==> config.mk <==
export PLATFORM = asap7
export DESIGN_NAME = up_state_ctrl
export DESIGN_NICKNAME = d
export VERILOG_FILES = /design/src/rtl/up_state_ctrl.sv
export SDC_FILE = /design/constraint.sdc
export NUM_CORES = 1
export LEC_CHECK = 0
export BUFFER_PORTS_ARGS = -buffer_cell BUFx2_ASAP7_75t_R
export CAP_MARGIN = 20
export CORE_AREA = 1 1 8.9 12.2
export CORNER = BC
export CTS_BUF_LIST = BUFx4_ASAP7_75t_R
export DETAILED_ROUTE_END_ITERATION = 10
export DIE_AREA = 0 0 9.9 13.2
export PLACE_DENSITY_LB_ADDON = 0.3
export SYNTH_ARGS = -nofsm -noshare
export SYNTH_HDL_FRONTEND = slang
export SYNTH_SLANG_ARGS = --single-unit
export TNS_END_PERCENT = 10
==> constraint.sdc <==
# times in ps, capacitances in fF
create_clock -name i_clk -period 190 [get_ports i_clk]
set_clock_uncertainty 20 [all_clocks]
set_input_delay 19 -clock i_clk [delete_from_list [all_inputs] [get_ports i_clk]]
set_output_delay 19 -clock i_clk [all_outputs]
set_load 3 [all_outputs]
==> src/rtl/up_state_ctrl.sv <==
// Microprocessor state controller: boot copy from ROM, then run/pause/resume sequencing.
// Optional macro UP_STATE_HLT_PAUSE_EN: a halted core self-pauses from RUN.
module up_state_ctrl #(
  parameter int unsigned BOOT_WORDS = 1024
) (
  input  logic        i_clk,
  input  logic        i_rstn,
  input  logic [15:0] i_bootData,
  output logic [14:0] o_bootAddr,
  output logic [15:0] o_memAddr,
  output logic [15:0] o_memDataOut,
  output logic        o_memWr,
  input  logic        i_pauseReq,
  input  logic        i_coreNowPaused,
  input  logic        i_coreHLT,
  output logic        o_smIsBooted,
  output logic        o_smStartPause,
  output logic        o_reportPaused
);

  typedef enum logic [2:0] {
    StBoot,
    StRun,
    StPausing,
    StPaused,
    StResuming
  } stateT;

  localparam logic [14:0] LastAddr = 15'(BOOT_WORDS - 1);

  stateT       state;
  logic [14:0] bootCnt;
  logic        issueDone;
  logic        reqQ;
  logic        reqEdge;
  logic        pauseTrig;

  assign reqEdge    = i_pauseReq & ~reqQ;
  assign o_bootAddr = bootCnt;

`ifdef UP_STATE_HLT_PAUSE_EN
  assign pauseTrig = reqEdge | i_coreHLT;
`else
  logic unusedHlt;
  assign unusedHlt = i_coreHLT;
  assign pauseTrig = reqEdge;
`endif

  always_ff @(posedge i_clk) begin
    if (!i_rstn) begin
      state          <= StBoot;
      bootCnt        <= '0;
      issueDone      <= 1'b0;
      reqQ           <= 1'b0;
      o_memWr        <= 1'b0;
      o_memAddr      <= '0;
      o_memDataOut   <= '0;
      o_smIsBooted   <= 1'b0;
      o_smStartPause <= 1'b0;
      o_reportPaused <= 1'b0;
    end else begin
      reqQ    <= i_pauseReq;
      o_memWr <= 1'b0;
      case (state)
        StBoot: begin
          if (!issueDone) begin
            // Write stage: ROM word for bootCnt is present this cycle.
            o_memWr      <= 1'b1;
            o_memAddr    <= {1'b0, bootCnt};
            o_memDataOut <= i_bootData;
            // Stop on the final count so a full 32768-word copy never relies on wrap.
            if (bootCnt == LastAddr) begin
              issueDone <= 1'b1;
            end else begin
              bootCnt <= bootCnt + 15'd1;
            end
          end else begin
            state        <= StRun;
            o_smIsBooted <= 1'b1;
          end
        end
        StRun: begin
          if (pauseTrig) begin
            state          <= StPausing;
            o_smStartPause <= 1'b1;
          end
        end
        StPausing: begin
          if (i_coreNowPaused) begin
            state          <= StPaused;
            o_reportPaused <= 1'b1;
          end
        end
        StPaused: begin
          if (reqEdge) begin
            state          <= StResuming;
            o_smStartPause <= 1'b0;
            o_reportPaused <= 1'b0;
          end
        end
        StResuming: begin
          if (!i_coreNowPaused) begin
            state <= StRun;
          end
        end
        default: state <= StBoot;
      endcase
    end
  end

endmodule

# Word-level counts from Yosys, hierarchy flattened
# Cells that the tools add are included.
# totals
ff_bits	55
out_inout_bits	51
mem_bits_rw	0
wordCells	49
latch_bits	0
mem_bits_ro	0
mem_count	0
# classes
muxes	14
div_mod_pow	0
n_mul	0
shift	0
bitwise_logic	4
eq_ne	10
magnitude_cmp	0
n_addsub	1
reduce_logical	10
# op_table
op	count
$add 15x1->15 const B	1
$eq 15x10->1 const B	1
$mux 3	5
$pmux 3 s5	1
$ne 2x2->1 const B	5
$reduce_and 3->1	3
$eq 3x2->1 const B	2
$mux 1	6
$reduce_and 2->1	3
$reduce_and 5->1	1
$pmux 1 s2	2
$reduce_bool 2->1	2
$eq 3x1->1 const B	1
$eq 3x3->1 const B	1
$logic_not 3->1	1
$not 1->1	3
$and 1x1->1	1

# Logic depth before layout (Yosys ltp)
# Gate-level depths: netlist of the first run.
# logic_depth
word_depth	4
depth_mapped	6
depth_no_buf	4

# Least setup slack after synthesis of the first run
# No wires, ideal clock.
# synth_timing
kind	flip-flop to flip-flop
start	register bootCnt[6], in the netlist o_bootAddr[6]
end	register bootCnt[1], in the netlist o_bootAddr[1]
stages_incl_launch_ff	6
arrival_ps	178.7
n_path_buf	1
path_slack_ps	-23.9
cell_sequence	DFFHQNx1 OR4x2 OR5x1 BUFx6f NAND3x1 AND3x2
# synth_between
elab_chain_cells	3
# synth_rtl
element	line_no	text
start: declaration	32	logic [14:0] bootCnt;
start signal: assignment	75	bootCnt <= bootCnt + 15'd1;
$eq 15x10->1	72	if (bootCnt == LastAddr) begin
$not 1->1 (no line)	-	
$reduce_and 3->1 (no line)	-	
# No other way between the ends.
# A chain may end at the register's enable or synchronous reset.

# Final worst setup path of the first run
# layout_timing
start	register bootCnt[1], in the netlist o_bootAddr[1]
end	register bootCnt[6], in the netlist o_bootAddr[6]
# layout_between
elab_chain_cells	3
# layout_rtl
element
parallel branches: the longest is 3 deep, another holds $add 15x1->15
# Parallel ways; which one is timed is not known.

==> summary.md, run 1 <==
| Metric | Value |
|---|---|
| Share of Yosys cell area claimed by the top area cell type | `42.69%` |
| TritonCTS clock tree | `done` |
| Mean instance size in the synthesized netlist | `0.1269 sq um` |
| Final Core Density | `60.79%` |
| Switching pwr | `486.3 uW` |
| Yosys top cell by area | `DFFHQNx1_ASAP7_75t_R` |
| Sw Ratio | `33.67%` |
| CTS H-Tree Depth | `2` |
| Full die area | `130.7 sq um` |
| Largest voltage drop on the vdd net | `8594 uV` |
| Crit path DAT | `217 ps` |
| Port Buffers | `69` |
| Post-route worst setup slack | `-1.960 ps` |
| Aggregate routed wire length | `815 um` |
| Comb pwr share | `43.0%` |
| YS warnings | `1` |
| Routed length per instance | `1.529 um` |
| Endpoint type of the worst setup path | `register` |
| Worst-case register-to-register setup slack | `-2 ps` |
| Number of buffers added by the clock tree synthesis step | `5` |
| Global placer's final weighted congestion | `0.5029` |
| Actual slew at the worst max-slew pin | `49.07 ps` |
| Sum of overflow across all layers after global routing | `0` |
| Core area | `86.68 sq um` |
| Max-slew violations | `0` |
| Type of the worst min-delay path | `primary input to register` |
| Num rows | `41` |
| Reported leakage power | `0.03633 uW` |
| Worst-case clock buffer depth | `2` |
| Final setup viols | `2` |
| Antenna-violating nets left | `0` |
| Synth Net Count | `317` |
| Data required, critical path | `215 ps` |
| Power share of the sequential group | `41.1%` |
| Die Span Y | `13.20 um` |
| Post-synthesis instance total | `296` |
| Cell area after technology mapping | `37.57 sq um` |
| Hold violation count in the final report | `0` |
| Placed cell areas | `47.09 sq um` |
| Register bit total from synthesis | `55` |
| Proportion of synthesized chip area in sequential cells | `42.69%` |
| RSZ-0062 raised after global routing | `yes` |
| Top achievable clock speed | `5.209 GHz` |
| Root Driver | `BUFx4_ASAP7_75t_R` |
| Internal power contribution | `958.2 uW` |
| Ant diodes | `0` |
| DP HPWL | `563.7 um` |
| Number of DRC violations after detailed-routing iteration 0 | `67` |
| Effective utilization at floorplan | `43.35%` |
| Pre-antenna DRT Iters | `4` |
| Category of the critical setup timing path | `register to register` |
| Yosys cell types | `31` |
| Final-layout setup total negative slack | `-2.752 ps` |
| Post-CTS clock slew at the launch and capture registers of the worst setup and hold paths | `23 ps` |
| Number of remaining DRC errors | `0` |
| Final design instance area without fill | `52.69 sq um` |
| Placement Setup Slack | `-4.173 ps` |
| Number of vias after detailed routing | `3044` |
| Gr usage total | `7.737%` |
| # IOs | `72` |
| Via count of the first global-routing pass | `3106` |
| Number of clock sinks | `55` |
| Worst hold slack after final layout | `4.193 ps` |
| Outcome | `complete, but fails checks` |
| Ratio of routed vias to standard cells | `5.711` |
| Share of layout cells above drive strength 1 | `60.53%` |
| Failing checks | `setup timing` |
| Minimum clock period | `192.0 ps` |
| Period utilization | `101.0%` |
| Global-route wire length before repair | `1331 um` |
| Largest net degree at the start of global routing | `44` |
| Worst rel slew slack | `84.67%` |
| Top cells by area in the synthesized netlist | `DFFHQNx1_ASAP7_75t_R (43%), OA211x2_ASAP7_75t_R (11%), INVx1_ASAP7_75t_R (6.6%)` |
| Crit Path Max Fanout | `6` |
| Nets@finish | `471` |
| Clock network fraction of design power | `15.9%` |
| Max cap viols | `0` |
| Die W | `9.900 um` |
| Critical Path Source Type | `register` |
| Area added between synthesis and finish | `40.24%` |
| Power Density | `27420 nW/um^2` |
| Clock latency on the worst-skew pair | `46 ps` |
-- critical path: stages (launching register included) --
cell	delay, ps
DFFHQNx1_ASAP7_75t_R	43
OR5x1_ASAP7_75t_R	37
OR4x2_ASAP7_75t_R	39
OR3x1_ASAP7_75t_R	24
OA211x2_ASAP7_75t_R	26
-- per-stage QoR --
stage,instances,total power [uW]
5_1_grt,533,1492
3_5_place_dp,465,1207
4_1_cts,531,1450
3_3_place_gp,465,1203
2_1_floorplan,296,1046
6_report,533,1445
-- flip-flops by register name (all words and copies together) (netlist names) --
name	cells
issueDone	1
o_bootAddr	15
o_memAddr	15
o_memDataOut	16
o_memWr	1
o_reportPaused	1
o_smIsBooted	1
o_smStartPause	1
reqQ	1
state	3
-- cell usage in the layout, fill, tap and decap left out, drive strengths merged, types with 3 or more instances in the layout --
master / instances
AOI21: 4
NAND3: 3
OA21: 13
OA211: 37
INV: 59
OR3: 7
AND2: 9
AO21: 10
AND3: 9
AND5: 3
NOR2: 9
NAND2: 13
DFFHQN: 55
BUF: 172
AND4: 4
OR2: 24
OR4: 7
AO31: 4
OR5: 3
-- timing repair --
action	4_1_cts	5_1_grt
hold endpoints to repair	30	2
gates resized for setup	2	7
pin swaps	1	4
setup buffers	1	1
hold buffers	57	1
endpoints found under the setup margin	3	8
-- cell families (layout without fill, tap and decap cells) --
logic type	after synthesis	count (layout)	share of synthesized area, %
flip-flops	55	55	42.69
AND/OR/NAND/NOR	92	92	23.86
buffers and inverters	77	232	11.06
other	1	1	0.1164
AO/OA/AOI/OAI	71	71	22.27
-- area by class of cell --
type	count	area (sq um)
clock buffer	5	0.5103
clock inverter	3	0.4811
fill	466	33.99
inverter	57	2.537
multi-input combinational	163	17.47
sequential	55	16.07
tap	82	2.391
tie	1	0.04374
timing repair buffer	167	13.19
-- worst paths after layout --
path	start	to	depth (start not counted)
setup / recovery	o_bootAddr[1]$_SDFFE_PN0P_	o_bootAddr[6]$_SDFFE_PN0P_	4
setup reg to reg	o_bootAddr[1]$_SDFFE_PN0P_	o_bootAddr[6]$_SDFFE_PN0P_	4
hold / removal	i_coreNowPaused	state[1]$_SDFFE_PN0P_	5
hold reg to reg	o_smIsBooted$_SDFFE_PN0P_	o_smIsBooted$_SDFFE_PN0P_	2
-- cells in the mapped netlist (all sizes together) --
library cell  number
AND2               9
AND3               9
AND4               4
AND5               3
AO21              10
AO221              1
AO31               4
AOI21              4
AOI211             1
BUF               20
DFFHQN            55
INV               57
NAND2             13
NAND3              3
NOR2               9
NOR3               1
OA21              13
OA211             37
OAI21              1
OR2               24
OR3                7
OR4                7
OR5                3
TIELO              1
-- routing by layer --
metal	wire [um]	part of all wire, %	up-vias	global-route usage (%)
M1	-	-	1290	-
M2	284	35	1580	14.06
M3	445	55	126	18.11
M4	46	5.6	48	2.115
M5	38	4.7	0	2.982
M6	0	0	0	0
M7	0	0	-	0
-- power groups by stage --
| stage | registers, uW | logic, uW | clock network (uW) |
|---|---|---|---|
| finish | 594 | 621 | 230 |
| floorplan | 614 | 432 | 0 |
| global route | 597 | 651 | 244 |
| detailed placement | 612 | 595 | 0 |
| global placement | 612 | 592 | 0 |
| CTS | 593 | 623 | 234 |
Power figures use the tool's default switching activity.
==> inputs of run 2 (changes only) <==
--- a/config.mk
+++ b/config.mk
@@ -5,13 +5,13 @@
 export SDC_FILE = /design/constraint.sdc
 export NUM_CORES = 1
 export LEC_CHECK = 0
-export BUFFER_PORTS_ARGS = -buffer_cell BUFx2_ASAP7_75t_R
 export CAP_MARGIN = 20
 export CORE_AREA = 1 1 8.9 12.2
 export CORNER = BC
 export CTS_BUF_LIST = BUFx4_ASAP7_75t_R
 export DETAILED_ROUTE_END_ITERATION = 10
 export DIE_AREA = 0 0 9.9 13.2
+export DONT_BUFFER_PORTS = 1
 export PLACE_DENSITY_LB_ADDON = 0.3
 export SYNTH_ARGS = -nofsm -noshare
 export SYNTH_HDL_FRONTEND = slang
==> constraint.sdc (replaced) <==
# times in ps, capacitances in fF
create_clock -name i_clk -period 230 [get_ports i_clk]
set_clock_uncertainty 20 [all_clocks]
set_input_delay 23 -clock i_clk [delete_from_list [all_inputs] [get_ports i_clk]]
set_output_delay 23 -clock i_clk [all_outputs]
set_load 3 [all_outputs]
==> run 2 against run 1 <==
  * Via count is 8.9% lower
  * Largest cell class unchanged
  * Sequential share of layout area is 4.7 points higher
  * Maximum frequency is 6.5% lower
  * Critical path type unchanged
  * Final cell count is 15% lower
  * Highest routed layer unchanged
  * Die area stayed put
  * The flow now finishes without violations
  * Register-to-register slack better by 27 ps
  * Clock power is 23% lower
  * Critical path depth is 1 higher
  * Routed wire length is 5.4% lower
==> summary.md, run 2 (synthesis gave the netlist of run 1 again) <==
| Metric | Value |
|---|---|
| Outcome | `completed` |
| Type of the worst min-delay path | `primary input to register` |
| Largest voltage drop on the vdd net | `5824 uV (-32%)` |
| Number of buffers added by the clock tree synthesis step | `5 (unchanged)` |
| Aggregate routed wire length | `771 um (-5.4%)` |
| Critical Path Source Type | `register` |
| Num rows | `41 (unchanged)` |
| Antenna-violating nets left | `0 (unchanged)` |
| Endpoint type of the worst setup path | `register` |
| Minimum clock period | `205.2 ps (+13.28 ps)` |
| Power Density | `24160 nW/um^2 (-12%)` |
| Commonest cells after routing, fill and taps aside | `BUFx2_ASAP7_75t_R (66), INVx1_ASAP7_75t_R (57), DFFHQNx1_ASAP7_75t_R (55)` |
| Number of DRC violations after detailed-routing iteration 0 | `63 (-6.0%)` |
| Area added between synthesis and finish | `21.34%` |
| Actual slew at the worst max-slew pin | `125.1 ps (+76.06 ps)` |
| Ant diodes | `0 (unchanged)` |
| Top achievable clock speed | `4.872 GHz (-6.5%)` |
| Number of flip-flops in the largest register | `16 (unchanged)` |
| Pre-antenna DRT Iters | `4 (unchanged)` |
| Data required, critical path | `247 ps (+32 ps)` |
| Die W | `9.900 um (unchanged)` |
| Switching pwr | `368.4 uW (-24%)` |
| Final setup viols | `0 (-2)` |
| RSZ-0062 raised after global routing | `no` |
| Post-CTS clock slew at the launch and capture registers of the worst setup and hold paths | `23 ps (about the same)` |
| Worst-case clock buffer depth | `2 (unchanged)` |
| Reported leakage power | `0.02929 uW (-19%)` |
| Category of the critical setup timing path | `register to register` |
| Crit Path Max Fanout | `5 (-1)` |
| M4 Routed Length | `64 um (+39%)` |
| # IOs | `72 (unchanged)` |
| Max-slew violations | `0 (unchanged)` |
| Effective utilization at floorplan | `43.35% (unchanged)` |
| Root Driver | `BUFx4_ASAP7_75t_R` |
| Most common library cell in the layout ignoring fill and taps | `BUFx2_ASAP7_75t_R` |
| Sw Ratio | `33.44% (-0.23 points)` |
| M2 Wirelength | `257 um (-9.5%)` |
| Global-route wire length before repair | `1227 um (-7.8%)` |
| Hold violation count in the final report | `0 (unchanged)` |
| Power share of the sequential group | `44.4% (+3.3 points)` |
| Overall power consumption | `1102 uW (-24%)` |
| Sum of overflow across all layers after global routing | `0 (unchanged)` |
| Max cap viols | `0 (unchanged)` |
| Final-layout setup total negative slack | `0 ps (+2.752 ps)` |
| Routed length on M3 | `409 um (-8.1%)` |
| Share of layout cells above drive strength 1 | `50.54% (-10 points)` |
| Largest net degree at the start of global routing | `53 (+20%)` |
| Worst rel slew slack | `60.90% (-24 points)` |
| Ratio of routed vias to standard cells | `6.137 (+7.5%)` |
| Routed length per instance | `1.706 um (+12%)` |
| Largest register by flop count | `o_memDataOut` |
| TritonCTS clock tree | `done` |
| Internal power contribution | `733.1 uW (-23%)` |
| CTS H-Tree Depth | `2 (unchanged)` |
| Via count of the first global-routing pass | `2691 (-13%)` |
| Crit path DAT | `222 ps (+5 ps)` |
| Nets@finish | `390 (-17%)` |
| Port Buffers | `0 (-100%)` |
| Period utilization | `89.24% (-12 points)` |
| Gr usage total | `7.195% (-0.54 points)` |
| Clock network fraction of design power | `16.2% (+0.3 points)` |
| Comb pwr share | `39.4% (-3.6 points)` |
| Number of clock sinks | `55 (unchanged)` |
| Core area | `86.68 sq um (unchanged)` |
| Number of vias after detailed routing | `2774 (-8.9%)` |
| Die Span Y | `13.20 um (unchanged)` |
| Global placer's final weighted congestion | `0.5168 (+2.8%)` |
| Clock latency on the worst-skew pair | `45 ps (about the same)` |
| Number of remaining DRC errors | `0 (unchanged)` |
| DP HPWL | `518 um (-8.1%)` |
| Full die area | `130.7 sq um (unchanged)` |
-- run 2: what timing repair did --
action	CTS	global route
hold buffers	59	7
resized for setup	0	0
setup buffers	0	0
hold endpoints to repair	55	7
-- run 2: layout make-up --
type                            instances  area (sq um)
Fill cell                             449         41.09
Multi-Input combinational cell        163         17.34
Sequential cell                        55         16.04
Timing Repair Buffer                   86         6.561
Inverter                               57         2.493
Tap cell                               82         2.391
Clock buffer                            6        0.6124
Clock inverter                          2        0.1166
Tie cell                                1       0.04374
-- run 2: per-stage QoR --
stage	cell area [sq um]	hold WS (ps)	worst slack, ps	instances	util (%)
floorplan	37.57	5.959	16.05	296	-
global placement	40.05	6.306	22.39	378	46.21
finish	45.59	1.004	24.76	452	52.60
detailed placement	40.05	6.306	22.02	378	46.21
CTS	45.08	0.006113	23.82	445	52.01
global route	45.59	0.1826	18.48	452	52.60
-- run 2: worst paths after layout --
kind              depth (start not counted)  slack (ps)                            end                        from
setup / recovery                          5          25     o_bootAddr[2]$_SDFFE_PN0P_  o_bootAddr[9]$_SDFFE_PN0P_
hold / removal                            4           1  o_memDataOut[10]$_SDFFE_PN0P_              i_bootData[10]
setup reg to reg                          5          25     o_bootAddr[2]$_SDFFE_PN0P_  o_bootAddr[9]$_SDFFE_PN0P_
hold reg to reg                           2          28      o_smIsBooted$_SDFFE_PN0P_   o_smIsBooted$_SDFFE_PN0P_
-- run 2: layer usage --
layer  track usage [%]  part of all wire (%)  vias up
M1                   -                     -     1129
M2               13.38                    33     1464
M3               15.90                    53      131
M4               2.737                   8.3       50
M5               2.919                   5.2        0
M6                   0                     0        0
M7                   0                     0        -
-- run 2: worst max-delay path, stage by stage, from the launching register on --
cell and delay, ps:
DFFHQNx1_ASAP7_75t_R 44, OR4x2_ASAP7_75t_R 35, OR5x1_ASAP7_75t_R 48, BUFx3_ASAP7_75t_R 24, AO21x1_ASAP7_75t_R 18, AOI21x1_ASAP7_75t_R 9
-- run 2: power by group through the flow --
stage	sequential [uW]	clock [uW]	combinational (uW)
after floorplan	507	0	353
after global placement	505	0	380
after detailed placement	505	0	382
after CTS	489	182	432
after global routing	493	192	455
final	490	178	433
==> inputs of run 3 (changes only) <==
--- a/config.mk
+++ b/config.mk
@@ -13,6 +13,7 @@
 export DIE_AREA = 0 0 9.9 13.2
 export DONT_BUFFER_PORTS = 1
 export PLACE_DENSITY_LB_ADDON = 0.3
+export RECOVER_POWER = 50
 export SYNTH_ARGS = -nofsm -noshare
 export SYNTH_HDL_FRONTEND = slang
 export SYNTH_SLANG_ARGS = --single-unit
==> run 3 against run 2 <==
  * Total power shrank 0.35%
  * Die area unchanged
  * Largest power group unchanged
  * Largest cell class unchanged
  * Routed wire length is the same
  * Critical endpoint unchanged
  * Sequential power is essentially flat
  * Via count decreased by 0.72%
  * Highest routed layer unchanged
  * Maximum frequency fell by 0.38%
  * Critical path type unchanged
==> summary.md, run 3 (synthesis gave the netlist of run 1 again) <==
| Metric | Value |
|---|---|
| Via count of the first global-routing pass | `2691 (unchanged)` |
| Category of the critical setup timing path | `register to register` |
| Number of flip-flops in the largest register | `16 (unchanged)` |
| Number of vias after detailed routing | `2754 (-0.72%)` |
| Port Buffers | `0 (unchanged)` |
| RSZ-0062 raised after global routing | `no` |
| Power Density | `24140 nW/um^2 (about the same)` |
| Type of the worst min-delay path | `primary input to register` |
| Max cap viols | `0 (unchanged)` |
| Critical Path Source Type | `register` |
| Slowest cell on the critical path | `OR5x1_ASAP7_75t_R` |
| Largest register by flop count | `o_memDataOut` |
| Hold violation count in the final report | `0 (unchanged)` |
| Minimum clock period | `206.0 ps (+0.7827 ps)` |
| Switching pwr | `368.2 uW (about the same)` |
| CTS Hold Bufs | `59 (unchanged)` |
| Worst Path Buf+Inv | `1 (unchanged)` |
| Endpoint type of the worst setup path | `register` |
| Post-cts resize count | `0 (unchanged)` |
| Ant diodes | `0 (unchanged)` |
| Outcome | `completed` |
| Commonest cells after routing, fill and taps aside | `BUFx2_ASAP7_75t_R (75), INVx1_ASAP7_75t_R (57), DFFHQNx1_ASAP7_75t_R (55)` |
| Clock latency on the worst-skew pair | `45 ps (about the same)` |
| Number of remaining DRC errors | `0 (unchanged)` |
| Gr usage total | `7.195% (unchanged)` |
| Sum of overflow across all layers after global routing | `0 (unchanged)` |
| Num rows | `41 (unchanged)` |
| Ordered list of cells on the worst path | `OR4x2 -> OR5x1 -> BUFx3 -> AO21x1 -> AOI21x1` |
| Kind of cell with the highest combined delay on the critical path | `simple AND/OR/NAND/NOR gates` |
| Worst hold slack after final layout | `1.010 ps (+0.006400 ps)` |
| Die Span Y | `13.20 um (unchanged)` |
| Placement Setup Slack | `22.02 ps (unchanged)` |
| Max-slew violations | `0 (unchanged)` |
| Aggregate routed wire length | `771 um (unchanged)` |
| Actual slew at the worst max-slew pin | `123.5 ps (-1.614 ps)` |
| Root Driver | `BUFx4_ASAP7_75t_R` |
| Final design instance area without fill | `45.46 sq um (-0.29%)` |
| Clock network fraction of design power | `16.3% (about the same)` |
| Post-route worst setup slack | `23.97 ps (-0.7827 ps)` |
| Global-route wire length before repair | `1227 um (unchanged)` |
| Period utilization | `89.58% (+0.34 points)` |
| M4 Use GR | `2.737% (unchanged)` |
| Placed cell areas | `40.05 sq um (unchanged)` |
| Maximum single-stage delay on the critical path | `48 ps (about the same)` |
| Cell Count Post-Placement | `378 (unchanged)` |
| DP HPWL | `518 um (unchanged)` |
| # IOs | `72 (unchanged)` |
| Final setup viols | `0 (unchanged)` |
| Pre-antenna DRT Iters | `3 (-1)` |
| Internal power contribution | `729.3 uW (-0.52%)` |
| CTS H-Tree Depth | `2 (unchanged)` |
| GRT M2 Usage | `13.38% (unchanged)` |
| Global routing usage on M3 | `15.90% (unchanged)` |
| Crit path DAT | `222 ps (about the same)` |
| Area added between synthesis and finish | `20.99%` |
| Routed length per instance | `1.706 um (unchanged)` |
| Number of setup buffers added after CTS | `0 (unchanged)` |
| Die W | `9.900 um (unchanged)` |
| Comb pwr share | `39.1% (-0.3 points)` |
| Worst rel slew slack | `61.40% (+0.50 points)` |
| Effective utilization at floorplan | `43.35% (unchanged)` |
| Crit Path Max Fanout | `5 (unchanged)` |
| Full die area | `130.7 sq um (unchanged)` |
| Most common library cell in the layout ignoring fill and taps | `BUFx2_ASAP7_75t_R` |
| Worst-case clock buffer depth | `2 (unchanged)` |
| Reported leakage power | `0.02889 uW (-1.4%)` |
| Antenna-violating nets left | `0 (unchanged)` |
| Largest voltage drop on the vdd net | `5825 uV (about the same)` |
| TritonCTS clock tree | `done` |
| Largest net degree at the start of global routing | `53 (unchanged)` |
| Post-CTS clock slew at the launch and capture registers of the worst setup and hold paths | `23 ps (about the same)` |
| Data required, critical path | `246 ps (about the same)` |
| Global placer's final weighted congestion | `0.5168 (unchanged)` |
| Number of clock sinks | `55 (unchanged)` |
| Final-layout setup total negative slack | `0 ps (unchanged)` |
| Top achievable clock speed | `4.854 GHz (-0.38%)` |
| Core area | `86.68 sq um (unchanged)` |
| Ratio of routed vias to standard cells | `6.093 (-0.72%)` |
| Nets@finish | `390 (unchanged)` |
| Number of DRC violations after detailed-routing iteration 0 | `53 (-16%)` |
| Non-filler cells in the finished layout | `452 (unchanged)` |
| Sw Ratio | `33.55% (+0.11 points)` |
| Share of layout cells above drive strength 1 | `50.54% (unchanged)` |
| Power share of the sequential group | `44.6% (+0.2 points)` |
| Layer with the highest usage | `M3` |
| Number of buffers added by the clock tree synthesis step | `5 (unchanged)` |
-- run 3: changes by cell type in the layout (fill, tap and decap cells not counted) --
cell / before / now
BUFx3_ASAP7_75t_R: 20 / 11
BUFx2_ASAP7_75t_R: 66 / 75
-- run 3: path summary, 6_finish.rpt --
kind	start	to	slack, ps	cells past startpoint
max	o_bootAddr[9]$_SDFFE_PN0P_	o_bootAddr[2]$_SDFFE_PN0P_	24	5
min	i_bootData[10]	o_memDataOut[10]$_SDFFE_PN0P_	1	4
max reg2reg	o_bootAddr[9]$_SDFFE_PN0P_	o_bootAddr[2]$_SDFFE_PN0P_	24	5
min reg2reg	o_smIsBooted$_SDFFE_PN0P_	o_smIsBooted$_SDFFE_PN0P_	28	2
-- run 3: routing by layer --
layer  part of all wire [%]  wire length [um]
M6                        0                 0
M7                        0                 0
M2                       33               258
M4                      8.2                63
M5                      5.2                40
M3                       53               408
-- run 3: power groups by stage --
stage                     Sequential, uW  Combinational [uW]  Clock [uW]
after global routing                 493                 451         192
after detailed placement             505                 382           0
after CTS                            489                 432         182
after global placement               505                 380           0
after floorplan                      507                 353           0
final                                489                 429         179
-- run 3: area by class of cell --
type | instances | area (sq um)
fillers | 452 | 41.22
multi-input cells | 163 | 17.34
flip-flops and latches | 55 | 16.04
repair buffers | 86 | 6.430
inverters | 57 | 2.493
well taps | 82 | 2.391
clock buffers | 6 | 0.6124
clock inverters | 2 | 0.1166
tie cells | 1 | 0.04374
-- run 3: worst register-to-register path, stage by stage, from the launching register on --
cell,delay [ps]
DFFHQNx1_ASAP7_75t_R,44
OR4x2_ASAP7_75t_R,35
OR5x1_ASAP7_75t_R,48
BUFx3_ASAP7_75t_R,25
AO21x1_ASAP7_75t_R,18
AOI21x1_ASAP7_75t_R,9
-- run 3: stage by stage --
| step | power (uW) | utilization, % |
|---|---|---|
| final | 1098 | 52.45 |
| after global routing | 1136 | 52.45 |
| after CTS | 1103 | 52.01 |
| after detailed placement | 886.8 | 46.21 |
| after global placement | 884.6 | 46.21 |
| after floorplan | 860.4 | - |
